`src/rtl/execute_pipe_if.sv`:
```
// Issue/result bundle between the operand-select front end and execute_pipe.
// The master drives instructions; the slave (execute stage) returns results and flags.
interface execute_pipe_if #(
  parameter int WIDTH = 24
);
  logic             flush;
  logic             in_valid;
  logic             in_ready;
  logic [3:0]       op;
  logic [1:0]       reg1_sel;
  logic [1:0]       reg2_sel;
  logic [WIDTH-1:0] reg1;
  logic [WIDTH-1:0] reg2;
  logic [WIDTH-1:0] mem_result;
  logic [WIDTH-1:0] wb_result;
  logic [WIDTH-1:0] imm;
  logic             flags_we;
  logic             out_valid;
  logic [WIDTH-1:0] alu_result;
  logic [3:0]       flags;

  modport master (
    output flush, in_valid, op, reg1_sel, reg2_sel, reg1, reg2,
           mem_result, wb_result, imm, flags_we,
    input  in_ready, out_valid, alu_result, flags
  );

  modport slave (
    input  flush, in_valid, op, reg1_sel, reg2_sel, reg1, reg2,
           mem_result, wb_result, imm, flags_we,
    output in_ready, out_valid, alu_result, flags
  );
endinterface

```
`src/rtl/execute_pipe.sv`:
```
// Execute stage: forwarding operand mux, single-cycle ALU with registered result/flags,
// and an iterative shift-add multiplier that holds off issue while it runs.
module execute_pipe #(
  parameter int WIDTH = 24,
  parameter int SH_W  = $clog2(WIDTH)
) (
  input logic           clk,
  input logic           rst,
  execute_pipe_if.slave bus
);
  localparam int               CNT_W    = $clog2(WIDTH);
  localparam logic [CNT_W-1:0] CNT_LAST = CNT_W'(WIDTH - 1);
  localparam logic [SH_W:0]    SH_LIM   = (SH_W + 1)'(WIDTH);

  localparam logic [3:0] OP_ADD = 4'd0,  OP_SUB = 4'd1,  OP_AND = 4'd2,
                         OP_OR  = 4'd3,  OP_XOR = 4'd4,  OP_SHL = 4'd5,
                         OP_SHR = 4'd6,  OP_SRA = 4'd7,  OP_MUL = 4'd8,
                         OP_CMP = 4'd9,  OP_MOV = 4'd10;

  typedef enum logic {S_IDLE, S_MUL} state_t;

  state_t           state_q;
  logic             in_ready_q, out_valid_q, fwe_q;
  logic [WIDTH-1:0] result_q, a_q, b_q, acc_q;
  logic [3:0]       flags_q;
  logic [CNT_W-1:0] cnt_q;

  logic [WIDTH-1:0] opa, opb, alu_res, mul_sum;
  logic             alu_c, alu_v, alu_rsv, sh_big;
  logic [SH_W-1:0]  sh;
  logic [WIDTH:0]   add_ext, sub_ext, shl_ext, shr_ext, sra_ext;

  always_comb begin
    case (bus.reg1_sel)
      2'd0:    opa = bus.reg1;
      2'd1:    opa = bus.mem_result;
      2'd2:    opa = bus.wb_result;
      default: opa = bus.imm;
    endcase
    case (bus.reg2_sel)
      2'd0:    opb = bus.reg2;
      2'd1:    opb = bus.mem_result;
      2'd2:    opb = bus.wb_result;
      default: opb = bus.imm;
    endcase
  end

  // Shifts carry an extra bit on the exit side so the last bit shifted out is C.
  assign sh      = opb[SH_W-1:0];
  assign sh_big  = {1'b0, sh} >= SH_LIM;
  assign add_ext = {1'b0, opa} + {1'b0, opb};
  assign sub_ext = {1'b0, opa} - {1'b0, opb};
  assign shl_ext = {1'b0, opa} << sh;
  assign shr_ext = {opa, 1'b0} >> sh;
  assign sra_ext = $signed({opa, 1'b0}) >>> sh;

  always_comb begin
    alu_res = '0;
    alu_c   = 1'b0;
    alu_v   = 1'b0;
    alu_rsv = 1'b0;
    case (bus.op)
      OP_ADD: begin
        alu_res = add_ext[WIDTH-1:0];
        alu_c   = add_ext[WIDTH];
        alu_v   = (opa[WIDTH-1] == opb[WIDTH-1]) && (add_ext[WIDTH-1] != opa[WIDTH-1]);
      end
      OP_SUB, OP_CMP: begin
        alu_res = sub_ext[WIDTH-1:0];
        alu_c   = ~sub_ext[WIDTH];
        alu_v   = (opa[WIDTH-1] != opb[WIDTH-1]) && (sub_ext[WIDTH-1] != opa[WIDTH-1]);
      end
      OP_AND: alu_res = opa & opb;
      OP_OR:  alu_res = opa | opb;
      OP_XOR: alu_res = opa ^ opb;
      OP_SHL: if (!sh_big) begin
        alu_res = shl_ext[WIDTH-1:0];
        alu_c   = shl_ext[WIDTH];
      end
      OP_SHR: if (!sh_big) begin
        alu_res = shr_ext[WIDTH:1];
        alu_c   = shr_ext[0];
      end
      OP_SRA: begin
        if (sh_big) alu_res = {WIDTH{opa[WIDTH-1]}};
        else begin
          alu_res = sra_ext[WIDTH:1];
          alu_c   = sra_ext[0];
        end
      end
      OP_MOV: alu_res = opb;
      OP_MUL: alu_res = '0;
      default: alu_rsv = 1'b1;
    endcase
  end

  // a_q shifts left and b_q right each iteration, so b_q[0] is always the current multiplier bit.
  assign mul_sum = acc_q + (b_q[0] ? a_q : '0);

  always_ff @(posedge clk or posedge rst) begin
    if (rst) begin
      state_q     <= S_IDLE;
      in_ready_q  <= 1'b1;
      out_valid_q <= 1'b0;
      result_q    <= '0;
      flags_q     <= '0;
      cnt_q       <= '0;
      a_q         <= '0;
      b_q         <= '0;
      acc_q       <= '0;
      fwe_q       <= 1'b0;
    end else begin
      out_valid_q <= 1'b0;
      case (state_q)
        S_IDLE: if (bus.in_valid && !bus.flush) begin
          if (bus.op == OP_MUL) begin
            a_q        <= opa;
            b_q        <= opb;
            acc_q      <= '0;
            cnt_q      <= '0;
            fwe_q      <= bus.flags_we;
            state_q    <= S_MUL;
            in_ready_q <= 1'b0;
          end else begin
            result_q    <= alu_res;
            out_valid_q <= 1'b1;
            if (bus.flags_we && !alu_rsv)
              flags_q <= {alu_res[WIDTH-1], alu_res == '0, alu_c, alu_v};
          end
        end
        S_MUL: begin
          if (bus.flush) begin
            state_q    <= S_IDLE;
            in_ready_q <= 1'b1;
            cnt_q      <= '0;
          end else if (cnt_q == CNT_LAST) begin
            result_q    <= mul_sum;
            out_valid_q <= 1'b1;
            if (fwe_q) flags_q <= {mul_sum[WIDTH-1], mul_sum == '0, 2'b00};
            state_q    <= S_IDLE;
            in_ready_q <= 1'b1;
            cnt_q      <= '0;
          end else begin
            acc_q <= mul_sum;
            a_q   <= a_q << 1;
            b_q   <= b_q >> 1;
            cnt_q <= cnt_q + CNT_W'(1);
          end
        end
        default: begin
          state_q    <= S_IDLE;
          in_ready_q <= 1'b1;
        end
      endcase
    end
  end

  assign bus.in_ready   = in_ready_q;
  assign bus.out_valid  = out_valid_q;
  assign bus.alu_result = result_q;
  assign bus.flags      = flags_q;
endmodule

```
`src/flat_wrapper.sv`:
```
// flat-port wrapper written by rule: the top's interface ports become plain ports
module execute_pipe_flat 
#(
  parameter int WIDTH = 24,
  parameter int SH_W  = $clog2(WIDTH)
)
  (clk, rst, bus_flush, bus_in_valid, bus_op, bus_reg1_sel, bus_reg2_sel, bus_reg1, bus_reg2, bus_mem_result, bus_wb_result, bus_imm, bus_flags_we, bus_in_ready, bus_out_valid, bus_alu_result, bus_flags);
  execute_pipe_if #(.WIDTH(WIDTH)) bus_i ();
  input logic clk;
  input logic rst;
  input wire logic [$bits(bus_i.flush)-1:0] bus_flush;
  input wire logic [$bits(bus_i.in_valid)-1:0] bus_in_valid;
  input wire logic [$bits(bus_i.op)-1:0] bus_op;
  input wire logic [$bits(bus_i.reg1_sel)-1:0] bus_reg1_sel;
  input wire logic [$bits(bus_i.reg2_sel)-1:0] bus_reg2_sel;
  input wire logic [$bits(bus_i.reg1)-1:0] bus_reg1;
  input wire logic [$bits(bus_i.reg2)-1:0] bus_reg2;
  input wire logic [$bits(bus_i.mem_result)-1:0] bus_mem_result;
  input wire logic [$bits(bus_i.wb_result)-1:0] bus_wb_result;
  input wire logic [$bits(bus_i.imm)-1:0] bus_imm;
  input wire logic [$bits(bus_i.flags_we)-1:0] bus_flags_we;
  output wire logic [$bits(bus_i.in_ready)-1:0] bus_in_ready;
  output wire logic [$bits(bus_i.out_valid)-1:0] bus_out_valid;
  output wire logic [$bits(bus_i.alu_result)-1:0] bus_alu_result;
  output wire logic [$bits(bus_i.flags)-1:0] bus_flags;
  assign bus_i.flush = bus_flush;
  assign bus_i.in_valid = bus_in_valid;
  assign bus_i.op = bus_op;
  assign bus_i.reg1_sel = bus_reg1_sel;
  assign bus_i.reg2_sel = bus_reg2_sel;
  assign bus_i.reg1 = bus_reg1;
  assign bus_i.reg2 = bus_reg2;
  assign bus_i.mem_result = bus_mem_result;
  assign bus_i.wb_result = bus_wb_result;
  assign bus_i.imm = bus_imm;
  assign bus_i.flags_we = bus_flags_we;
  assign bus_in_ready = bus_i.in_ready;
  assign bus_out_valid = bus_i.out_valid;
  assign bus_alu_result = bus_i.alu_result;
  assign bus_flags = bus_i.flags;
  execute_pipe #(.WIDTH(WIDTH), .SH_W(SH_W)) u_core (.clk(clk), .rst(rst), .bus(bus_i));
endmodule
```
`config.mk`:
```
export PLATFORM = ihp-sg13g2
export DESIGN_NAME = execute_pipe_flat
export DESIGN_NICKNAME = d
export VERILOG_FILES = /design/src/rtl/execute_pipe_if.sv /design/src/rtl/execute_pipe.sv /design/src/flat_wrapper.sv
export SDC_FILE = /design/constraint.sdc
export NUM_CORES = 1
export LEC_CHECK = 0
export BUFFER_PORTS_ARGS = -buffer_cell sg13g2_buf_1
export CAP_MARGIN = 20
export CORE_ASPECT_RATIO = 0.8
export CORE_MARGIN = 30
export CORE_UTILIZATION = 30
export DETAILED_ROUTE_END_ITERATION = 12
export GPL_TIMING_DRIVEN = 0
export PLACE_DENSITY = 0.49
export SLEW_MARGIN = 5
export SYNTH_ARGS = -nofsm -noshare
export SYNTH_HDL_FRONTEND = slang
export SYNTH_SLANG_ARGS = --single-unit
```
`constraint.sdc`:
```
create_clock -name clk -period 8.19 [get_ports clk]
set_clock_uncertainty 0.05 [all_clocks]
set_input_delay 0.819 -clock clk [delete_from_list [all_inputs] [get_ports clk]]
set_output_delay 0.819 -clock clk [all_outputs]
set_load 0.1 [all_outputs]
```
== Word-level counts from Yosys, hierarchy flattened ==
Index checks and enable logic that the tools add are counted.
Storage, ports and cells
  latch bits: 0
  bits in writable memories: 0
  input bits: 133
  memories kept: 0
  bits in read-only memories: 0
  bits in registers: 109
Operators by class
  multiply operators: 0
  add/sub/neg operators: 4
  div/mod/pow operators: 0
  shifts and indexed selects: 3
  reduce and logical (&&, ||, !) cells: 18
  bitwise gates (word level): 5
  equal/unequal tests: 28
  muxes and demuxes: 59
  order comparisons: 1
Operators with widths (number)
  2-to-1 mux 24 bit: 20
  one-hot mux 24 bit (9 select lines): 1
  one-hot mux 24 bit (2 select lines): 4
  one-hot mux 24 bit (3 select lines): 2
  zero test 24 bit: 2
  adder 24 x 24 -> 25 bit: 1
  << shifter 24 x 5 -> 25 bit: 1
  >> shifter 25 x 5 -> 25 bit: 1
  >>> shifter 25 x 5 -> 25 bit: 1
  subtractor 24 x 24 -> 25 bit: 1
  adder 24 bit: 1
  AND 24 bit: 1
  2-to-1 mux 4 bit: 6
  bitwise OR 24 bit: 1
  XOR 24 bit: 1
  2-to-1 mux 5 bit: 4
  == test 4 x 3 -> 1 bit (second input constant): 4
  2-to-1 mux 1 bit: 15
  == test 4 bit (second input constant): 3
  OR reduction 11 bit: 1
  inequality test 2 bit (second input constant): 5
  one-hot mux 5 bit (2 select lines): 1
  == test 4 x 2 -> 1 bit (second input constant): 2
  one-hot mux 1 bit (2 select lines): 4
  22 further kinds: 35

== Longest topological paths before layout ==
Gate-level depths: netlist of run 1.
  depth in word-level cells: 10
  depth in mapped cells: 25

== Worst setup path before layout of run 1 ==
OpenSTA, ideal clock, no wires.
  kind: input -> register
  start point: in bus_reg1_sel[1]
  end point: reg u_core.flags_q[2] (netlist: u_core.bus.flags[2])
  cell stages on the path: 20
  arrival: 3646 ps
  required time: 8023 ps
  setup slack: 4377 ps
  path through: buf_8 buf_2 buf_4 mux4_1 buf_1 mux4_1 mux2_1 mux2_1 a22oi_1 o21ai_1 nor4_1 and4_1 and4_1 and4_1 and4_1 and4_1 nand4_1 nor4_2 a21o_1 a21o_1
On the way
  word-level cells in the longest chain between the ends: 10
  elaborated cells between the ends (all ways): 21
  classes of those cells: add/sub (2); eq/ne (2); shift (3); mux (9); bitwise (3); reduce/logical (2)
Ends and longest elaborated chain
  start: declaration: RTL line flat_wrapper.sv:14  | input wire logic [$bits(bus_i.reg1_sel)-1:0] bus_reg1_sel;
  == test 2 bit, or another cell as far along: RTL line execute_pipe.sv:34  | case (bus.reg1_sel)
  one-hot mux 24 bit (3 select lines) (*): RTL line execute_pipe.sv:34
  parallel branches: the longest is 2 deep, another holds subtractor 24 x 24 -> 25 bit
  one-hot mux 24 bit (9 select lines) (*): RTL line execute_pipe.sv:62  | case (bus.op)
  zero test 24 bit (*): RTL line execute_pipe.sv:128  | flags_q <= {alu_res[WIDTH-1], alu_res == '0, alu_c, alu_v};
  2-to-1 mux 4 bit (*): RTL line execute_pipe.sv:127  | if (bus.flags_we && !alu_rsv)
  2-to-1 mux 4 bit (*): RTL line execute_pipe.sv:116  | if (bus.op == OP_MUL) begin
  2-to-1 mux 4 bit (*): RTL line execute_pipe.sv:115  | S_IDLE: if (bus.in_valid && !bus.flush) begin
  one-hot mux 4 bit (2 select lines) (*): RTL line execute_pipe.sv:114  | case (state_q)
  end signal: assignment: RTL line execute_pipe.sv:128
  end signal: assignment: RTL line execute_pipe.sv:139  | if (fwe_q) flags_q <= {mul_sum[WIDTH-1], mul_sum == '0, 2'b00};
  end: declaration: RTL line execute_pipe.sv:25  | logic [3:0] flags_q;
Every way passes the cells marked *. The select of a mux whose other input is x is not followed.
A chain may end at the register's enable or synchronous reset.

== Worst setup path in the final report of run 1 ==
  start point: in bus_reg2_sel[0]
  end point: reg u_core.flags_q[2] (netlist: u_core.bus.flags[2])
On the way
  word-level cells in the longest chain between the ends: 10
  elaborated cells between the ends (all ways): 22
  classes of those cells: add/sub (2); order compare (1); eq/ne (2); shift (3); mux (9); bitwise (3); reduce/logical (2)
Ends and longest elaborated chain
  start: declaration: RTL line flat_wrapper.sv:15  | input wire logic [$bits(bus_i.reg2_sel)-1:0] bus_reg2_sel;
  == test 2 bit, or another cell as far along: RTL line execute_pipe.sv:40  | case (bus.reg2_sel)
  one-hot mux 24 bit (3 select lines) (*): RTL line execute_pipe.sv:40
  parallel branches: the longest is 2 deep, another holds subtractor 24 x 24 -> 25 bit
  one-hot mux 24 bit (9 select lines) (*): RTL line execute_pipe.sv:62
  zero test 24 bit (*): RTL line execute_pipe.sv:128
  2-to-1 mux 4 bit (*): RTL line execute_pipe.sv:127
  2-to-1 mux 4 bit (*): RTL line execute_pipe.sv:116
  2-to-1 mux 4 bit (*): RTL line execute_pipe.sv:115
  one-hot mux 4 bit (2 select lines) (*): RTL line execute_pipe.sv:114
Marked as above.

==> results of run 1 <==
[report_power, final]
| group | switching (mW) | internal, mW | total [mW] |
|---|---|---|---|
| Combinational | 0.742 | 0.394 | 1.14 |
| Clock | 0.166 | 0.301 | 0.470 |
| Sequential | 0.0281 | 0.865 | 0.893 |
| Total | 0.937 | 1.56 | 2.50 |
[per-layer routing]
layer	routed length (um)	GRT usage (%)
Metal3	48400	17.8
Metal4	4960	0.603
Metal5	1700	0.515
Metal2	44300	21.0
[logic make-up (layout without fill, tap and decap cells)]
kind of cell           Yosys count  count (layout)  share of synthesized area, %
AO/OA/AOI/OAI                  566             566                          21.0
XOR/XNOR                        89              89                          4.91
buffers and inverters          363             704                          10.9
flip-flops                     109             109                          20.3
multiplexers                   153             153                          15.5
AND/OR/NAND/NOR                834             834                          27.4
[layout make-up]
type / instances / area, um2
fill: 6031 / 58100
multi-input combinational: 1642 / 18100
sequential: 109 / 5340
buffer: 294 / 2500
timing repair buffer: 321 / 2330
clock buffer: 17 / 771
inverter: 69 / 376
clock inverter: 3 / 16.3
[worst max-delay path, delay by kind of cell]
kind | cells | cell delay [ns]
muxes | 1 | 0.23
and+or+nand+nor | 4 | 0.67
buffers and inverters | 16 | 2.87
AOI/OAI and AO/OA | 8 | 1.16
[cells in the final DEF (no fill, tap or decap)]
cell      instances
nand2_1         212
nand3b_1         11
a21oi_1         207
buf_8            10
nand3_1          72
a221oi_1         34
and4_1           11
nor2b_1          36
a22oi_1          51
or3_1             9
o21ai_1         243
nand2b_1         45
mux4_1           65
and2_1           86
nor4_2            7
buf_16           18
nand4_1          35
xor2_1           27
nor4_1           20
buf_1           545
or4_1             5
or2_1            28
inv_1            72
a21o_1           28
nor3_2            3
buf_2            48
dfrbpq_1        109
nor2_1          204
mux2_1           87
buf_4            11
nor3_1           42
and3_1            8
mux2_2            1
a21oi_2           3
xnor2_1          62
[how the worst min path moves through the flow]
stage / endpoint / startpoint / depth (start not counted)
after global placement: u_core.bus.flags[3] / u_core.bus.flags[3] / 2
after CTS: u_core.bus.alu_result[5] / u_core.bus.alu_result[5] / 2
after floorplan: u_core.bus.in_ready / u_core.bus.in_ready / 2
final: u_core.bus.alu_result[5] / u_core.bus.alu_result[5] / 2
after global routing: u_core.bus.alu_result[19] / u_core.bus.alu_result[19] / 2
after detailed placement: u_core.bus.alu_result[5] / u_core.bus.alu_result[5] / 2
[stage by stage]
| step | hold slack [ns] | std cells | worst slack, ns |
|---|---|---|---|
| floorplan | 0.227 | 2114 | 4.38 |
| global placement | 0.223 | 2268 | 3.25 |
| detailed placement | 0.224 | 2435 | 2.27 |
| CTS | 0.231 | 2455 | 2.51 |
| global route | 0.250 | 2455 | 2.27 |
| finish | 0.229 | 2455 | 2.48 |
[registers in the layout, summed over array words and instances (netlist names)]
signal / count
u_core.a_q: 24
u_core.fwe_q: 1
u_core.acc_q: 24
u_core.bus.out_valid: 1
u_core.cnt_q: 5
u_core.bus.flags: 4
u_core.state_q: 1
u_core.bus.alu_result: 24
u_core.b_q: 24
u_core.bus.in_ready: 1
[cells in the mapped netlist]
| cell type | count |
|---|---|
| o21ai_1 | 243 |
| buf_1 | 224 |
| nand2_1 | 212 |
| a21oi_1 | 207 |
| nor2_1 | 204 |
| dfrbpq_1 | 109 |
| mux2_1 | 87 |
| and2_1 | 86 |
| nand3_1 | 72 |
| inv_1 | 69 |
| mux4_1 | 65 |
| xnor2_1 | 62 |
| a22oi_1 | 51 |
| buf_2 | 48 |
| nand2b_1 | 45 |
| nor3_1 | 42 |
| nor2b_1 | 36 |
| nand4_1 | 35 |
| a221oi_1 | 34 |
| a21o_1 | 28 |
| or2_1 | 28 |
| xor2_1 | 27 |
| nor4_1 | 20 |
| and4_1 | 11 |
| buf_4 | 11 |
| nand3b_1 | 11 |
| buf_8 | 10 |
| or3_1 | 9 |
| and3_1 | 8 |
| nor4_2 | 7 |
| or4_1 | 5 |
| a21oi_2 | 3 |
| nor3_2 | 3 |
| buf_16 | 1 |
| mux2_2 | 1 |
==> metrics.cfg, run 1 <==
[synth]
ys_types=35
synth_top_area_cell=dfrbpq_1
ys_seq_area_share_pct=20.3
synth.top_cells.by_area=dfrbpq_1, mux4_1, o21ai_1
ys_ff_latch=109
avgSynthCellArea_um2=12.5
synth_area_um2=26300
mappedNetlistNets=2247
synthCells=2114
yosysWarningCount=1
synth_top_area_share_pct=20.3

[grt]
track_usage_pct=9.90
grt_pass1_vias=17000
grt_max_degree=17
grt_overflow_total=0
antenna_found_initial=0
grt_pass1_wl_um=140000

[setup_path]
arrival_ns=5.78
slowest_delay_ns=0.29
cp_slowest_cell=buf_1
cp.required_ns=8.25
reg2reg_depth=19
endpoint=u_core.bus.flags[2]
r2r-end=u_core.bus.flags[2]
worstSetupStartpoint=bus_reg2_sel[0]
r2r_start=u_core.cnt_q[0]
rrSetupSlack_ns=4.72
worstSetupPathType=input pin to flip-flop
critPathLaunchType=input pin
worst_setup_path_end_kind=flip-flop
cp_common_cell=buf_1
cp_max_fo=8

[cts]
clkTransAtPathRegs_ns=0.03
cts_buffers=17
cts_tree=done
ctsRootBufferMaster=buf_16
insertion_delay_ns=0.23
ctsHoldBuffers=0
numClockSinks=109
cts_resized=0
cts_buffer_depth=2
cts_setup_buffers=0
cts_max_level=4

[worst_hold_path]
hold_path.class=flip-flop to flip-flop

[place]
post-dp-hpwl_um=85000
dpl-instance-area_um2=28700
io_buffers=154
gp_congestion=0.562

[sta]
relSlewSlack_pct=78.5
worst_slew_pin_slew_ns=0.538
drv_fanout=1
setup_tns_ns=0
timing.final.crit_period_ns=5.71
fmax_mhz=175
rsz0062_at_grt=false
hold_viol=0
setup_viol_count_final=0
min_period_over_period_pct=69.8
slew_viol_final=0

[finish]
fin_area_um2=29400
areaGrowthSynthToFinish_pct=11.8
antenna_cells=0
drive_above_1_share_pct=4.11
nNetsFinal=2587
final_core_util_pct=33.6

[power]
pwr_density_cell_nw_per_um2=84.9
peakVddDrop_uv=1260
leakage_nw=3720
power_mw=2.50

[flow_run]
drv_cap=0

[floorplan]
io_pins=163
die-width_um=391
fp.dieArea_um2=127000
coreArea_um2=87500
start_util_pct=30.1
die_h_um=325
n_tap_cell=0
rows=70

[route]
vias=17000
totalWireLength_um=99300
avgRoutedWirePerCell_um=40.5
dr.pass1.iters=4
detail-route-antenna-nets=0
drt_iter0_markers=1251
viasPerCell=6.92
drc=0

[run_status]
outcome=finished, violations left
violations=fanout limit

Power figures use the tool's default switching activity.
==> inputs of run 2 (changes only) <==
--- a/config.mk
+++ b/config.mk
@@ -5,6 +5,7 @@
 export SDC_FILE = /design/constraint.sdc
 export NUM_CORES = 1
 export LEC_CHECK = 0
+export ABC_AREA = 1
 export BUFFER_PORTS_ARGS = -buffer_cell sg13g2_buf_1
 export CAP_MARGIN = 20
 export CORE_ASPECT_RATIO = 0.8
@@ -12,7 +13,7 @@
 export CORE_UTILIZATION = 30
 export DETAILED_ROUTE_END_ITERATION = 12
 export GPL_TIMING_DRIVEN = 0
-export PLACE_DENSITY = 0.49
+export PLACE_DENSITY = 0.51
 export SLEW_MARGIN = 5
 export SYNTH_ARGS = -nofsm -noshare
 export SYNTH_HDL_FRONTEND = slang
==> constraint.sdc (replaced) <==
create_clock -name clk -period 4.9 [get_ports clk]
set_clock_uncertainty 0.05 [all_clocks]
set_input_delay 0.49 -clock clk [delete_from_list [all_inputs] [get_ports clk]]
set_output_delay 0.49 -clock clk [all_outputs]
set_load 0.1 [all_outputs]
==> metrics.cfg, run 2 <==
[run_status]
outcome=finished, violations left
violations=fanout limit

[place]
pre_cts_slack_ns=-0.334  ; -2.60 ns
post-dp-hpwl_um=76500  ; -10%
dpl-instance-area_um2=24800  ; -14%
gp_congestion=0.569  ; +1.2%
io_buffers=154  ; unchanged

[synth]
ys_ff_latch=109  ; unchanged
synth_top_area_share_pct=23.5  ; +3.2 points
yosysWarningCount=1  ; unchanged
ys_seq_area_share_pct=23.5  ; +3.2 points
ys_types=37  ; +5.7%
synth_most_common_cell=nand2_1
synth_area_um2=22700  ; -14%
synth.top_cells.by_area=dfrbpq_1, nand2_1, a21oi_1
synthCells=2099  ; -0.71%
ys.flop_type=dfrbpq_1
mappedNetlistNets=2232  ; -0.67%
synth_top_area_cell=dfrbpq_1
avgSynthCellArea_um2=10.8  ; -13%
netlist_top_cells_count=nand2_1, inv_1, a21oi_1

[sta]
worst_slew_pin_slew_ns=0.663  ; +0.125 ns
setup_ws_ns=0.161  ; -2.32 ns
drv_fanout=1  ; unchanged
setup_viol_count_final=0  ; unchanged
hold_viol=0  ; unchanged
rsz0062_at_grt=false
relSlewSlack_pct=73.6  ; -5.0 points
slew_viol_final=0  ; unchanged
min_period_over_period_pct=96.7
fmax_mhz=211
timing.final.crit_period_ns=4.74

[route]
wl_metal2_um=37800  ; -15%
drt_iter0_markers=1017  ; -19%
top_layer=Metal5
totalWireLength_um=87900  ; -12%
drc=0  ; unchanged
vias=15700  ; -7.5%
detail-route-antenna-nets=0  ; unchanged
viasPerCell=6.54  ; -5.5%
avgRoutedWirePerCell_um=36.6  ; -9.6%
metal3_length_um=44900  ; -7.1%
dr.pass1.iters=4  ; unchanged
wl_metal4_um=4290  ; -13%

[cts]
cts_buffers=17  ; unchanged
cts_tree=done
insertion_delay_ns=0.22  ; about the same
cts_buffer_depth=2  ; unchanged
ctsHoldBuffers=0  ; unchanged
numClockSinks=109  ; unchanged
cts_max_level=4  ; unchanged
ctsRootBufferMaster=buf_16
clkTransAtPathRegs_ns=0.03  ; about the same

[power]
peakVddDrop_uv=4330  ; +240%
pwr_density_cell_nw_per_um2=153  ; +80%
leakage_nw=3180  ; -14%

[floorplan]
die_h_um=306  ; -5.8%
io_pins=163  ; unchanged
fp.dieArea_um2=113000  ; -11%
start_util_pct=30.1  ; +0.035 points
rows=65  ; -7.1%
die-width_um=368  ; -6.0%
coreArea_um2=75500  ; -14%
n_tap_cell=0  ; unchanged

[grt]
track_usage_pct=9.87  ; -0.034 points
antenna_found_initial=0  ; unchanged
grt_pass1_wl_um=124000  ; -11%
grt_overflow_total=0  ; unchanged
grt_max_degree=17  ; unchanged
grt_pass1_vias=15700  ; -8.0%

[setup_path]
r2r_start=u_core.b_q[0]
cp_max_fo=8  ; unchanged
reg2reg_depth=38  ; +19
arrival_ns=4.79  ; -0.99 ns
cp_common_cell=buf_2
worstSetupPathType=input pin to flip-flop
rrSetupSlack_ns=0.52  ; -4.20 ns
slowest_delay_ns=0.22  ; -0.07 ns
cp_slowest_cell=o21ai_1
worst_setup_path_end_kind=flip-flop
critPathLaunchType=input pin
r2r-end=u_core.bus.flags[2]
cp.required_ns=4.95  ; -3.30 ns

[finish]
fin_area_um2=25600  ; -13%
regArea_um2=5340  ; unchanged
areaGrowthSynthToFinish_pct=12.7
mostFrequentLayoutCell=nand2_1
drive_above_1_share_pct=8.61  ; +4.5 points
antenna_cells=0  ; unchanged
fill_cells=5311  ; -12%
multi_input_area_um2=14400  ; -21%
nNetsFinal=2535  ; -2.0%
final_cell_mix=nand2_1, buf_1, inv_1

[worst_hold_path]
hold_path.class=flip-flop to flip-flop
min_to=u_core.bus.alu_result[5]
hold_path_depth=2  ; unchanged
hold_path.startpoint=u_core.bus.alu_result[5]

[flow_run]
drv_cap=0  ; unchanged

-- run 2: changes by cell type in the layout (fill, tap and decap cells not counted), moves of 65 or more --
cell and change:
mux2_1 -78, mux4_1 -65, nand2_1 +197, and2_1 -67, inv_1 +163, nand2_2 +81, buf_1 -165
-- run 2: where the power goes --
group	internal [mW]	switching, mW
registers	1.50	0.0882
logic	0.471	1.09
clock network	0.503	0.272
-- run 2: through the flow --
step | setup TNS [ns] | hold slack [ns] | util [%] | power, mW | cells
floorplan | 0 | 0.218 | - | 2.65 | 2099
global placement | 0 | 0.231 | 31.6 | 3.06 | 2253
detailed placement | -0.334 | 0.233 | 32.8 | 3.11 | 2380
CTS | 0 | 0.241 | 33.9 | 3.89 | 2402
global route | 0 | 0.258 | 33.9 | 4.11 | 2403
finish | 0 | 0.239 | 33.9 | 3.92 | 2403
-- run 2: cells by family after synthesis --
logic type	after synthesis	synth area share [%]
AO/OA/AOI/OAI	551	23.9
XOR/XNOR	32	2.04
buffers and inverters	409	13.5
flip-flops	109	23.5
multiplexers	9	0.718
AND/OR/NAND/NOR	989	36.4
-- run 2: how the worst max path moves through the flow --
stage	from	endpoint	slack [ns]	cells after the start
finish	bus_reg2_sel[1]	u_core.bus.flags[2]	0.16	36
global route	bus_reg2_sel[1]	u_core.bus.flags[2]	0.002	36
CTS	bus_reg2_sel[1]	u_core.bus.flags[2]	0.07	35
detailed placement	bus_reg2_sel[1]	u_core.bus.flags[2]	-0.33	37
global placement	bus_reg1_sel[1]	u_core.bus.flags[2]	0.04	33
floorplan	bus_reg2_sel[1]	u_core.bus.flags[3]	1.42	59
-- run 2: what timing repair did --
item | CTS | global route
gates resized for setup | 1 | 11
pin swaps | 1 | 1
setup buffers | 2 | 1
endpoints found under the setup margin | 1 | 1
-- run 2: area by class of cell --
type	count	area share, %
flip-flops and latches	109	20.8
plain buffers	152	6.13
clock buffers	17	3.01
repair buffers	284	8.09
multi-input cells	1581	56.0
inverters	257	5.85
clock inverters	3	0.0637
-- run 2: critical path: cells and delay by family --
family,cells,cell delay [ns]
simple gates,20,2.14
compound gates,6,0.90
buf+inv,10,1.21
-- run 2: layer usage --
layer	vias to the layer above	GRT usage [%]
Metal1	7623	-
Metal2	7421	20.4
Metal3	633	18.4
Metal4	49	0.554
Metal5	-	0.263
